--- config.mk ---
export PLATFORM = ihp-sg13g2
export DESIGN_NAME = tx_gearbox
export DESIGN_NICKNAME = d
export VERILOG_FILES = /design/src/rtl/pcs_pkg.sv /design/src/rtl/tx_gearbox.sv
export SDC_FILE = /design/constraint.sdc
export NUM_CORES = 1
export LEC_CHECK = 0
export BUFFER_PORTS_ARGS = -buffer_cell sg13g2_buf_2
export CAP_MARGIN = 40
export CORE_MARGIN = 20
export CORE_UTILIZATION = 35
export CTS_BUF_LIST = sg13g2_buf_8 sg13g2_buf_16
export CTS_CLUSTER_DIAMETER = 50
export DETAILED_ROUTE_END_ITERATION = 16
export SETUP_SLACK_MARGIN = 0.15
export SLEW_MARGIN = 40
export SYNTH_ARGS = -nofsm -noshare
export SYNTH_HDL_FRONTEND = slang
export SYNTH_SLANG_ARGS = --single-unit
--- constraint.sdc ---
create_clock -name clk -period 3.9 [get_ports clk]
set_clock_uncertainty 0.05 [all_clocks]
set_input_delay 0.585 -clock clk [delete_from_list [all_inputs] [get_ports clk]]
set_output_delay 0.585 -clock clk [all_outputs]
set_load 0.02 [all_outputs]
--- src/rtl/pcs_pkg.sv ---
// Shared 10GBASE-R PCS definitions: widths, sync header codes, gearbox sequencing.
package pcs_pkg;

  localparam int DATA_WIDTH      = 32;
  localparam int HEADER_WIDTH    = 2;
  localparam int GEARBOX_SEQ_MAX = 32;

  // Internal gearbox geometry: a 64-bit holding buffer and a 6-bit counter of valid bits.
  localparam int SEQ_WIDTH = 6;
  localparam int BUF_WIDTH = 64;
  localparam int CNT_WIDTH = 6;

  typedef logic [HEADER_WIDTH-1:0] sync_header_t;

  localparam sync_header_t SYNC_DATA = 2'b01;
  localparam sync_header_t SYNC_CTRL = 2'b10;

  // What the gearbox does with the upstream word in a given sequence slot.
  typedef enum logic [1:0] {
    WORD_FIRST  = 2'd0,  // header + first payload word of a block
    WORD_SECOND = 2'd1,  // second payload word of a block
    WORD_PAUSE  = 2'd2   // nothing consumed, buffer drains
  } word_kind_t;

  // Decode a sequence slot into the kind of word accepted there.
  function automatic word_kind_t word_kind(input logic [SEQ_WIDTH-1:0] seq);
    if (seq == SEQ_WIDTH'(GEARBOX_SEQ_MAX)) return WORD_PAUSE;
    else if (!seq[0])                       return WORD_FIRST;
    else                                    return WORD_SECOND;
  endfunction

endpackage

--- src/rtl/tx_gearbox.sv ---
// TX 66b->32b gearbox: packs {data1, data0, header} blocks into a continuous 32-bit
// stream (LSB first) and pauses upstream for one cycle out of every 33.
module tx_gearbox
  import pcs_pkg::*;
#(
  parameter int DATA_WIDTH   = pcs_pkg::DATA_WIDTH,
  parameter int HEADER_WIDTH = pcs_pkg::HEADER_WIDTH
) (
  input  logic                    clk,
  input  logic                    reset,
  input  logic                    init_done,
  input  logic [HEADER_WIDTH-1:0] i_header,
  input  logic [DATA_WIDTH-1:0]   i_data,
  output logic [DATA_WIDTH-1:0]   o_data,
  output logic                    o_pause,
  output logic                    o_first_word,
  output logic [SEQ_WIDTH-1:0]    o_seq
);

  // The datapath below is written for a 32-bit word and a 2-bit header only.
  if (DATA_WIDTH != 32) begin : g_bad_data_width
    $error("tx_gearbox: only DATA_WIDTH=32 is supported");
  end
  if (HEADER_WIDTH != 2) begin : g_bad_header_width
    $error("tx_gearbox: only HEADER_WIDTH=2 is supported");
  end

  logic [SEQ_WIDTH-1:0]  seq_q;
  logic [CNT_WIDTH-1:0]  cnt_q;
  logic [BUF_WIDTH-1:0]  buffer_q;
  logic [DATA_WIDTH-1:0] data_q;

  word_kind_t            kind;
  logic [BUF_WIDTH-1:0]  insert;
  logic [BUF_WIDTH-1:0]  merged;
  logic [CNT_WIDTH:0]    total;   // valid bits after insert, 0..64

  assign kind = word_kind(seq_q);

  // Place the accepted word (with header on a block's first word) above the bits
  // already held, and compute how many bits are valid before the output takes 32.
  always_comb begin
    // NOTE: every always_comb output gets a default first so no path can infer a latch.
    insert = '0;
    total  = {1'b0, cnt_q};
    unique case (kind)
      WORD_FIRST: begin
        insert = BUF_WIDTH'({i_data, i_header}) << cnt_q;
        total  = {1'b0, cnt_q} + 7'd34;
      end
      WORD_SECOND: begin
        insert = BUF_WIDTH'(i_data) << cnt_q;
        total  = {1'b0, cnt_q} + 7'd32;
      end
      default: ;
    endcase
    merged = buffer_q | insert;
  end

  // Sequence counter: 0..32 while running, frozen at 0 while the transceiver is not ready.
  always_ff @(posedge clk or posedge reset) begin
    // NOTE: sequential state uses non-blocking assignments so all registers update together.
    if (reset) begin
      seq_q <= '0;
    end else if (!init_done) begin
      seq_q <= '0;
    end else if (seq_q == SEQ_WIDTH'(GEARBOX_SEQ_MAX)) begin
      seq_q <= '0;
    end else begin
      seq_q <= seq_q + 1'b1;
    end
  end

  // Holding buffer and output register: emit the low 32 bits, keep the rest for next cycle.
  always_ff @(posedge clk or posedge reset) begin
    // NOTE: the buffer is cleared on reset/init so a discarded partial block never leaks out.
    if (reset) begin
      buffer_q <= '0;
      cnt_q    <= '0;
      data_q   <= '0;
    end else if (!init_done) begin
      buffer_q <= '0;
      cnt_q    <= '0;
      data_q   <= '0;
    end else begin
      data_q   <= merged[DATA_WIDTH-1:0];
      buffer_q <= {{DATA_WIDTH{1'b0}}, merged[BUF_WIDTH-1:DATA_WIDTH]};
      cnt_q    <= CNT_WIDTH'(total - 7'd32);
    end
  end

  assign o_data       = data_q;
  assign o_pause      = (kind == WORD_PAUSE);
  assign o_first_word = (kind == WORD_FIRST);
  assign o_seq        = seq_q;

  // Every output word must be fully populated; running short means the sequence is broken.
  a_no_underrun : assert property (
    @(posedge clk) disable iff (reset || !init_done) total >= 7'd32
  );

  // The bit count only ever advances by even amounts.
  a_cnt_even : assert property (
    @(posedge clk) disable iff (reset) !cnt_q[0]
  );

endmodule

# After elaboration in Yosys (flattened, before gate mapping)

Cells that the tools add are included.

Bits in registers: 108
Input bits: 37
Output and inout port bits: 40

Shift-type cells: 2
Equal/unequal tests: 3
Add/subtract/negate cells: 4
Multiplexer cells: 9
Bitwise gates (word level): 1
Reductions and logical operators: 1

Operators by type and width:

| kind                  | count |
|---|---|
| $pmux W64 S2          | 1 |
| $mux W32              | 2 |
| $or A64 B64 Y64       | 1 |
| $shl A32 B6 Y64       | 1 |
| $shl A34 B6 Y64       | 1 |
| $mux W6               | 3 |
| $add A6 B6 Y6 const B | 2 |
| $pmux W6 S2           | 1 |
| $add A6 B1 Y6 const B | 1 |
| $eq A6 B6 Y1 const B  | 1 |
| $sub A6 B6 Y6 const B | 1 |
| $eq A2 B1 Y1 const B  | 1 |
| $eq A2 B2 Y1 const B  | 1 |
| $logic_not A2 Y1      | 1 |
| $mux W2               | 1 |
| $mux W1               | 1 |

# Longest topological paths before layout

Gate-level depths: netlist of the first run.

Depth after elaboration: 6
Depth in mapped cells: 9
Mapped depth without buffers: 6

# Worst setup path before layout of the first run

OpenSTA, ideal clock, no wires.

Kind: in2reg
Start point: input port i_data[21]
End point: register buffer_q[5]
Path slack: 2.365 ns
Data arrival time: 1.367 ns
Data required time: 3.732 ns
Library setup time: 0.118 ns
Path buffers: 1
Stages on the path: 7
Path through: buf_1 mux2_1 mux4_1 and2_1 a21o_1 or2_1 and4_1

Longest elaborated chain between the ends: 4
Elaborated cells between the ends (all ways): 5
Those cells by class: 2 x shift; 2 x mux; 1 x bitwise

Ends and longest elaborated chain:

| what                                                      | RTL line                           | source |
|---|---|---|
| start, declared                                           | tx_gearbox.sv:13                   | `input logic [DATA_WIDTH-1:0] i_data,` |
| $shl A32 B6 Y64 / $shl A34 B6 Y64 (equally long branches) | tx_gearbox.sv:52, tx_gearbox.sv:48 |  |
| $pmux W64 S2 (*)                                          | tx_gearbox.sv:46                   | `unique case (kind)` |
| $or A64 B64 Y64 (*)                                       | tx_gearbox.sv:57                   | `merged = buffer_q \| insert;` |
| $mux W32 (*)                                              | tx_gearbox.sv:81                   | `end else if (!init_done) begin` |
| end signal, assigned                                      | tx_gearbox.sv:87                   | `buffer_q <= {{DATA_WIDTH{1'b0}}, merged[BUF_WIDTH-1:DATA_WIDTH]};` |
| end, declared                                             | tx_gearbox.sv:30                   | `logic [BUF_WIDTH-1:0] buffer_q;` |

Every way passes the cells marked *; elsewhere a longest branch is shown, timed or not.

# Worst setup path after layout of the first run

Start point: register cnt_q[3]
End point: register buffer_q[19]

Longest elaborated chain between the ends: 4
Elaborated cells between the ends (all ways): 5
Those cells by class: 2 x shift; 2 x mux; 1 x bitwise

Ends and longest elaborated chain:

| what                                                      | RTL line                           | source |
|---|---|---|
| start, declared                                           | tx_gearbox.sv:29                   | `logic [CNT_WIDTH-1:0] cnt_q;` |
| start signal, assigned                                    | tx_gearbox.sv:88                   | `cnt_q <= CNT_WIDTH'(total - 7'd32);` |
| $shl A32 B6 Y64 / $shl A34 B6 Y64 (equally long branches) | tx_gearbox.sv:52, tx_gearbox.sv:48 |  |
| $pmux W64 S2 (*)                                          | tx_gearbox.sv:46                   |  |
| $or A64 B64 Y64 (*)                                       | tx_gearbox.sv:57                   |  |
| $mux W32 (*)                                              | tx_gearbox.sv:81                   |  |

Marked as above.

==> impl_metrics.json, run 1 <==
{
  "cts_sinks": 75,
  "placed_cells": 691,
  "finalCriticalPeriod_ns": 2.118,
  "avgSynthCellArea_um2": 16.78,
  "num_rows": 43,
  "cts_root_buf": "buf_8",
  "crit_arrival_ns": 2.24,
  "dp_hpwl_mm": 19.96,
  "port_buffers": 76,
  "ant_nets": 0,
  "startpoint_type": "register",
  "synth_cell_types": 40,
  "clk_path_buf_depth": 2,
  "clockPowerShare": 0.340,
  "drc": 0,
  "gp_congestion": 0.5521,
  "path_max_fanout": 8,
  "totalWireLength_mm": 24.23,
  "nWellTaps": 0,
  "status": "complete, but fails checks",
  "grt_usage": 0.07576,
  "max_freq_ghz": 0.4722,
  "internal-power_mw": 1.977,
  "relSlewSlack": 0.8466,
  "pwr-share-comb": 0.217,
  "critPathMaxStageDelay_ns": 0.32,
  "wl_per_cell_um": 33.98,
  "path_class": "register to register",
  "setup_tns_ns": 0,
  "worst_pin_slew_ns": 0.3846,
  "die_w_um": 208.6,
  "slew_viol_final": 0,
  "io_pins": 77,
  "core-area_um2": 27310,
  "ys_warn_count": 1,
  "crit_family": "buffers and inverters",
  "yosysTopAreaCellShare": 0.3693,
  "drive_gt1_frac": 0.1529,
  "cts_resized": 0,
  "power_frac_seq": 0.443,
  "cts.htree.levels": 4,
  "area_delta_synth_final_pct": 13.49,
  "netSwitchingFraction": 0.2296,
  "hold_buffers": 0,
  "required_ns": 4.03,
  "wl_metal4_mm": 1.469,
  "num_vias": 5088,
  "cts_setup_buffers": 0,
  "fin_nets": 747,
  "violations": "max-fanout violations",
  "grt_pass1_wl_mm": 37.08,
  "rsz0062_at_grt": "false",
  "hold_path.class": "register to register",
  "clk_pin_slew_ns": 0.03,
  "die_y_um": 208.6,
  "crit_buf_inv": 3,
  "gr-total-overflow": 0,
  "fill_cells": 1710,
  "crit_chain": "buf_1 > buf_1 > buf_1 > mux4_1 > and2_1 > a221oi_1 > o21ai_1 > or2_1",
  "dieArea_um2": 43520,
  "dr.pass1.iters": 5,
  "wl_metal2_mm": 11.13,
  "clock_latency_ns": 0.30,
  "grt_max_degree": 17,
  "syn_inst": 593,
  "synth_area_leader_cell": "dfrbpq_1",
  "p_sw_mw": 0.5896,
  "drt_iter0_drc": 315,
  "antenna_found_initial": 0,
  "cp_common_cell": "buf_1",
  "setup-violations-final": 0,
  "period_share": 0.5430,
  "max_cap_viol_count": 0,
  "vdd_drop_max_mv": 3.301,
  "ys_ff_latch": 75,
  "initial_core_util": 0.3644,
  "wl_metal3_mm": 11.56,
  "ys_seq_area_frac": 0.3693,
  "grt_pass1_vias": 5256,
  "power.leakage_nw": 1058,
  "drv_fanout": 1,
  "fin_cells": 713,
  "cp_slowest_cell": "mux4_1",
  "tritoncts": "done",
  "vias_per_cell": 7.136,
  "cp-end-kind": "register",
  "hold_viol_final": 0,
  "antenna-diode-count": 0,
  "pwr_density_cell_nw_per_um2": 227.4,
  "syn_area_um2": 9950,
  "synth.area.top_cells": "dfrbpq_1 (37%), mux2_1 (11%), mux4_1 (9.6%)",
  "cts-buffers-inserted": 17,
  "synth_fp_nets": 630
}
-- stage by stage --
stage / util / setup WS [ns] / hold WS, ns / instance area (um^2) / total power [mW]
final: 0.4136 / 1.782 / 0.2181 / 11290 / 2.567
after global routing: 0.4136 / 1.697 / 0.2188 / 11290 / 2.659
after CTS: 0.4136 / 1.833 / 0.2024 / 11290 / 2.578
after detailed placement: 0.3851 / 1.833 / 0.2084 / 10520 / 1.700
after global placement: 0.3851 / 1.923 / 0.2109 / 10520 / 1.691
after floorplan: - / 1.753 / 0.2017 / 9950 / 1.549
-- routing by layer --
| metal | track usage | up-vias | share of wire |
|---|---|---|---|
| Metal1 | - | 2463 | - |
| Metal2 | 0.1773 | 2392 | 0.46 |
| Metal3 | 0.1285 | 229 | 0.48 |
| Metal4 | 0.002371 | 4 | 0.061 |
| Metal5 | 0 | - | 0.0031 |
-- cells in the final DEF (no fill, tap or decap), drive strengths merged --
cell type / instances
mux2: 63
inv: 25
buf: 163
a21o: 17
nor4: 5
nor2b: 6
nand3: 10
a21oi: 47
nand4: 6
or4: 1
a221oi: 6
xnor2: 8
and2: 17
nand2: 43
or2: 9
or3: 3
a22oi: 35
xor2: 2
nor3: 9
and4: 1
nand2b: 6
mux4: 25
and3: 9
dfrbpq: 75
o21ai: 47
nand3b: 3
nor2: 72
-- worst min-delay path: cells and delay by family, from the launching register on --
kind	cells	cell delay (ns)
DFF	1	0.16
AOI/OAI and AO/OA	1	0.04
and+or+nand+nor	1	0.03
-- synth_stat cells, drive strengths merged --
cell    number
dfrbpq      75
xnor2        8
nand3       10
and3         9
or3          3
or4          1
nor4         5
mux4        25
a22oi       35
buf         48
a221oi       6
nand2       43
or2          9
nor2b        6
a21oi       47
nand4        6
nand2b       6
inv         20
and2        17
nor2        72
mux2        63
nor3         9
o21ai       47
a21o        17
nand3b       3
and4         1
xor2         2
-- registers in the layout, summed over array words and instances (netlist names) --
name	count
buffer_q	32
o_data	32
o_seq	6
cnt_q	5
-- kinds of logic (layout without fill, tap and decap cells) --
logic type                after synthesis  count (layout)  synth area share
buffers and inverters                  68             188           0.07550
muxes                                  88              88            0.2108
DFF                                    75              75            0.3693
xor gates and xnor gates               10              10           0.01459
and+or+nand+nor                       200             200            0.1738
AOI/OAI and AO/OA                     152             152            0.1560
-- final cells by class --
type                            instances  area, um^2  area share
Clock buffer                           17       749.3     0.06636
Clock inverter                          5       27.22    0.002410
Inverter                               20       119.8     0.01060
Multi-Input combinational cell        450        5525      0.4892
Sequential cell                        75        3674      0.3254
Timing Repair Buffer                  146        1198      0.1060
-- final timing paths --
path | start | end | slack [ns] | depth (start not counted)
max | cnt_q[3] | buffer_q[19] | 1.78 | 8
min | buffer_q[1] | o_data[1] | 0.22 | 2
max reg2reg | cnt_q[3] | buffer_q[19] | 1.78 | 8
min reg2reg | buffer_q[1] | o_data[1] | 0.22 | 2
max in group asynchronous | reset | cnt_q[1] | 2.46 | 5
min in group asynchronous | reset | o_data[26] | 0.58 | 2
-- power groups by stage --
stage,logic (mW),registers (mW),clock network (mW)
after floorplan,0.372,1.18,0
after detailed placement,0.553,1.15,0
after global placement,0.545,1.15,0
final,0.557,1.14,0.873
after CTS,0.555,1.14,0.885
after global routing,0.602,1.14,0.916
Note: power is estimated with default switching activity, not from simulation.
==> run 2: changes to the inputs <==
- clock period: 3.9 -> 1.9 ns (I/O delays scaled with it)
==> run 2 against run 1 <==
Against the previous run:
- the flow still finishes with violations (max-fanout violations)
- combinational power grew 110%
- critical path type unchanged
- design area grew 0.95%
- routed wire length grew 0.76%
- worst setup slack lost 1.6 ns
- largest power group unchanged
- worst hold slack lost 0.021 ns
- register-to-register slack lost 1.6 ns
- sequential share of layout area shrank 0.31 points
- final cell count grew 1.3%
- highest routed layer unchanged
==> impl_metrics.json, run 2 (synthesis results as in run 1) <==
{
  "status": "complete, but fails checks",
  "violations": "max-fanout violations",
  "top_layer": "Metal5",
  "clk_path_buf_depth": 2,
  "totalWireLength_mm": 24.41,
  "hold_path.startpoint": "init_done",
  "p_sw_mw": 1.205,
  "area_delta_synth_final_pct": 14.57,
  "pre_cts_ws_ns": 0.2644,
  "pwr_density_cell_nw_per_um2": 462.7,
  "antenna-diode-count": 0,
  "initial_core_util": 0.3644,
  "setup-violations-final": 0,
  "power_frac_seq": 0.443,
  "grt_max_degree": 17,
  "path_class": "register to register",
  "gp_congestion": 0.5684,
  "cts_resized": 0,
  "fin_nets": 756,
  "slew_viol_final": 0,
  "drv_fanout": 1,
  "cts-buffers-inserted": 17,
  "wl_per_cell_um": 33.81,
  "grt_usage": 0.07624,
  "port_buffers": 76,
  "clk_pin_slew_ns": 0.03,
  "reg2reg_to": "buffer_q[29]",
  "startpoint_type": "register",
  "power.leakage_nw": 1059,
  "holdPathEnd": "o_seq[4]",
  "vdd_drop_max_mv": 10.18,
  "clockPowerShare": 0.338,
  "layout_common_cells": "buf_2 (89), dfrbpq_1 (75), nor2_1 (68)",
  "rsz0062_at_grt": "false",
  "cts.htree.levels": 4,
  "mostFrequentLayoutCell": "buf_2",
  "worst_pin_slew_ns": 0.3775,
  "internal-power_mw": 4.068,
  "fill_cells": 1691,
  "finalCriticalPeriod_ns": 1.671,
  "dp_hpwl_mm": 20.23,
  "cp-end-kind": "register",
  "required_ns": 2.02,
  "num_rows": 43,
  "die_y_um": 208.6,
  "hold_viol_final": 0,
  "drt_iter0_drc": 315,
  "dr.pass1.iters": 4,
  "io_pins": 77,
  "r2r_setup_slack_ns": 0.23,
  "dieArea_um2": 43520,
  "tritoncts": "done",
  "period_share": 0.8797,
  "grt_pass1_vias": 5279,
  "relSlewSlack": 0.8494,
  "antenna_found_initial": 0,
  "wl_metal3_mm": 11.65,
  "hold_path.class": "input pin to register",
  "cts_root_buf": "buf_8",
  "grt_pass1_wl_mm": 37.05,
  "max_cap_viol_count": 0,
  "holdWs_ns": 0.1969,
  "nWellTaps": 0,
  "vias_per_cell": 6.978,
  "wl_metal2_mm": 11.21,
  "hold_buffers": 0,
  "cts_sinks": 75,
  "setup_tns_ns": 0,
  "finalWorstSetupSlack_ns": 0.2286,
  "drive_gt1_frac": 0.1717,
  "holdPathStages": 3,
  "netSwitchingFraction": 0.2285,
  "wl_metal4_mm": 1.347,
  "pwr-share-comb": 0.219,
  "gr-total-overflow": 0,
  "core-area_um2": 27310,
  "max_freq_ghz": 0.5983,
  "drc": 0,
  "reg2regPathDepth": 8,
  "reg2reg_from": "cnt_q[3]",
  "path_max_fanout": 8,
  "finalPower_mw": 5.274,
  "crit_arrival_ns": 1.79,
  "clock_latency_ns": 0.30,
  "num_vias": 5038,
  "die_w_um": 208.6,
  "ant_nets": 0,
  "cts_setup_buffers": 0
}
## run 2: layer usage
metal | global-route usage | vias to the layer above
Metal1 | - | 2482
Metal2 | 0.1735 | 2355
Metal3 | 0.1287 | 185
Metal4 | 0.005875 | 16
Metal5 | 0.001714 | -
## run 2: cell type report
| type | instances | area, um^2 | share of cell area |
|---|---|---|---|
| multi-input combinational | 450 | 5525 | 0.4846 |
| sequential | 75 | 3674 | 0.3223 |
| timing repair buffer | 155 | 1303 | 0.1143 |
| clock buffer | 17 | 749.3 | 0.06573 |
| inverter | 20 | 121.6 | 0.01066 |
| clock inverter | 5 | 27.22 | 0.002387 |
## run 2: per-stage QoR
stage               utilization  cells  cell area (um^2)
finish                   0.4175    722             11400
global route             0.4175    722             11400
CTS                      0.4175    722             11400
detailed placement       0.3890    700             10620
global placement         0.3890    700             10620
floorplan                     -    593              9952
## run 2: worst max-delay path: stages (launching register included)
cell      delay [ns]
dfrbpq_1        0.28
buf_2           0.21
buf_8           0.13
mux4_1          0.24
and2_1          0.10
nor3_1          0.19
nor3_1          0.08
a21oi_1         0.16
o21ai_1         0.10
## run 2: worst max path at each step
stage	cells past startpoint	end	slack, ns	from
2_1_floorplan	9	o_data[26]	0.58	o_seq[0]
3_3_place_gp	8	buffer_q[29]	0.29	cnt_q[3]
3_5_place_dp	8	buffer_q[29]	0.26	cnt_q[1]
4_1_cts	8	buffer_q[29]	0.26	cnt_q[3]
5_1_grt	8	buffer_q[29]	0.19	cnt_q[1]
6_report	8	buffer_q[29]	0.23	cnt_q[3]
## run 2: power by group through the flow
stage | combinational (mW) | sequential, mW | clock [mW]
after CTS | 1.15 | 2.34 | 1.81
final | 1.15 | 2.34 | 1.78
after global placement | 1.13 | 2.36 | 0
after detailed placement | 1.15 | 2.36 | 0
after floorplan | 0.763 | 2.41 | 0
after global routing | 1.25 | 2.35 | 1.88
==> run 3: changes to the inputs <==
- GPL_TIMING_DRIVEN: default -> 0
==> run 3 against run 2 <==
Against the previous run:
- the run still ends with max-fanout violations unresolved
- sequential cell count stayed put
- maximum frequency fell by 1.4%
- final cell count is 3.7% higher
- first-iteration DRC count fell by 3.8%
- sequential share of layout area shrank 1.6 points
- sequential power hardly changed
- die area is the same
- core utilization increased by 2.2 points
- clock-buffer cell count stayed put
- worst hold slack worse by 0.038 ns
- highest routed layer unchanged
==> impl_metrics.json, run 3 (synthesis results as in run 1) <==
{
  "grt_pass1_wl_mm": 40.02,
  "drv_fanout": 1,
  "finalWorstSetupSlack_ns": 0.2045,
  "cp_slowest_cell": "mux4_1",
  "path_class": "register to register",
  "post-route-cell-area_um2": 11990,
  "holdPathStages": 3,
  "mostFrequentLayoutCell": "buf_2",
  "port_buffers": 74,
  "clock_latency_ns": 0.30,
  "required_ns": 2.01,
  "startpoint_type": "register",
  "clk_pin_slew_ns": 0.03,
  "placed_cells": 720,
  "totalWireLength_mm": 26.95,
  "drive_gt1_frac": 0.2310,
  "die_y_um": 208.6,
  "reg2reg_to": "buffer_q[21]",
  "crit_chain": "buf_16 > buf_8 > buf_8 > buf_2 > mux4_1 > mux4_1 > nand2_1 > o21ai_1 > a22oi_1 > nor2_1",
  "power.leakage_nw": 1037,
  "cts_root_buf": "buf_8",
  "clk_path_buf_depth": 2,
  "rsz0062_at_grt": "true",
  "vdd_drop_max_mv": 3.589,
  "reg2reg_from": "cnt_q[1]",
  "relSlewSlack": 0.8584,
  "io_pins": 77,
  "gr-total-overflow": 0,
  "cts_sinks": 75,
  "crit_buf_inv": 4,
  "antenna_found_initial": 0,
  "period_share": 0.8924,
  "tritoncts": "done",
  "r2r_setup_slack_ns": 0.20,
  "core-area_um2": 27310,
  "finalCriticalPeriod_ns": 1.696,
  "drt_iter0_drc": 303,
  "gp_congestion": 0.5721,
  "grt_pass1_vias": 5484,
  "wl_per_cell_um": 35.98,
  "dr.pass1.iters": 5,
  "critPathMaxStageDelay_ns": 0.32,
  "crit_family": "multiplexers",
  "hold_buffers": 0,
  "setup-violations-final": 0,
  "worst_pin_slew_ns": 0.3552,
  "finalPower_mw": 5.434,
  "area_delta_synth_final_pct": 20.50,
  "drc": 0,
  "grt_max_degree": 17,
  "dp_hpwl_mm": 21.99,
  "layout_common_cells": "buf_2 (105), dfrbpq_1 (74), nor2_1 (68)",
  "max_freq_ghz": 0.5898,
  "cts.htree.levels": 4,
  "die_w_um": 208.6,
  "pwr_density_cell_nw_per_um2": 453.2,
  "reg2regPathDepth": 10,
  "hold_path.class": "input pin to register",
  "ant_nets": 0,
  "fin_nets": 783,
  "cp-end-kind": "register",
  "cts-buffers-inserted": 17,
  "grt_usage": 0.08375,
  "slew_viol_final": 0,
  "place_area_um2": 11010,
  "holdPathEnd": "cnt_q[2]",
  "fin_cells": 749,
  "nWellTaps": 0,
  "violations": "max-fanout violations",
  "dieArea_um2": 43520,
  "holdWs_ns": 0.1590,
  "crit_arrival_ns": 1.81,
  "hold_path.startpoint": "init_done",
  "path_max_fanout": 8,
  "max_cap_viol_count": 0,
  "pre_cts_ws_ns": -0.4644,
  "status": "complete, but fails checks",
  "antenna-diode-count": 0,
  "num_rows": 43,
  "hold_viol_final": 0,
  "initial_core_util": 0.3644,
  "num_vias": 5247,
  "vias_per_cell": 7.005
}
[run 3: area by class of cell]
| cell class | count | area, um^2 |
|---|---|---|
| fill | 1653 | 15320 |
| buffer | 48 | 631.4 |
| clock inverter | 5 | 27.22 |
| timing repair buffer | 134 | 1216 |
| clock buffer | 17 | 749.3 |
| sequential | 75 | 3676 |
| multi-input combinational | 450 | 5568 |
| inverter | 20 | 121.6 |
[run 3: worst register-to-register path: cells and delay by family, from the launching register on]
kind            cells  stage delay (ns)
compound gates      2             0.20
simple gates        2             0.12
mux                 2             0.59
buf+inv             4             0.41
flops               1             0.20
[run 3: worst max-delay path by stage]
stage / slack, ns / depth (start not counted) / endpoint / start
after CTS: 0.17 / 11 / buffer_q[7] / o_seq[0]
after floorplan: 0.58 / 9 / o_data[26] / o_seq[0]
after global placement: 0.28 / 8 / buffer_q[30] / cnt_q[1]
after global routing: 0.12 / 11 / cnt_q[5] / cnt_q[2]
after detailed placement: -0.46 / 12 / buffer_q[27] / cnt_q[1]
final: 0.20 / 10 / buffer_q[21] / cnt_q[1]
[run 3: repair_timing]
action / in CTS / in global routing
endpoints found under the setup margin: 69 / 34
cloned: 0 / 0
gates resized for setup: 24 / 10
pin swaps: 4 / 1
setup buffers: 6 / 1
[run 3: routing by layer]
| layer | wire length [um] | track usage | vias up |
|---|---|---|---|
| Metal5 | 98 | 0 | - |
| Metal4 | 1747 | 0.002371 | 12 |
| Metal3 | 12800 | 0.1407 | 238 |
| Metal2 | 12300 | 0.1979 | 2463 |
| Metal1 | - | - | 2534 |
[run 3: power breakdown]
part	total (mW)	switching, mW	internal [mW]
logic	1.32	0.728	0.593
clock network	1.78	0.516	1.27
registers	2.33	0.0232	2.31
[run 3: metrics by stage]
stage	TNS [ns]	utilization
2_1_floorplan	0	-
3_3_place_gp	0	0.3890
3_5_place_dp	-17.21	0.4031
4_1_cts	0	0.4368
5_1_grt	0	0.4391
6_report	0	0.4391
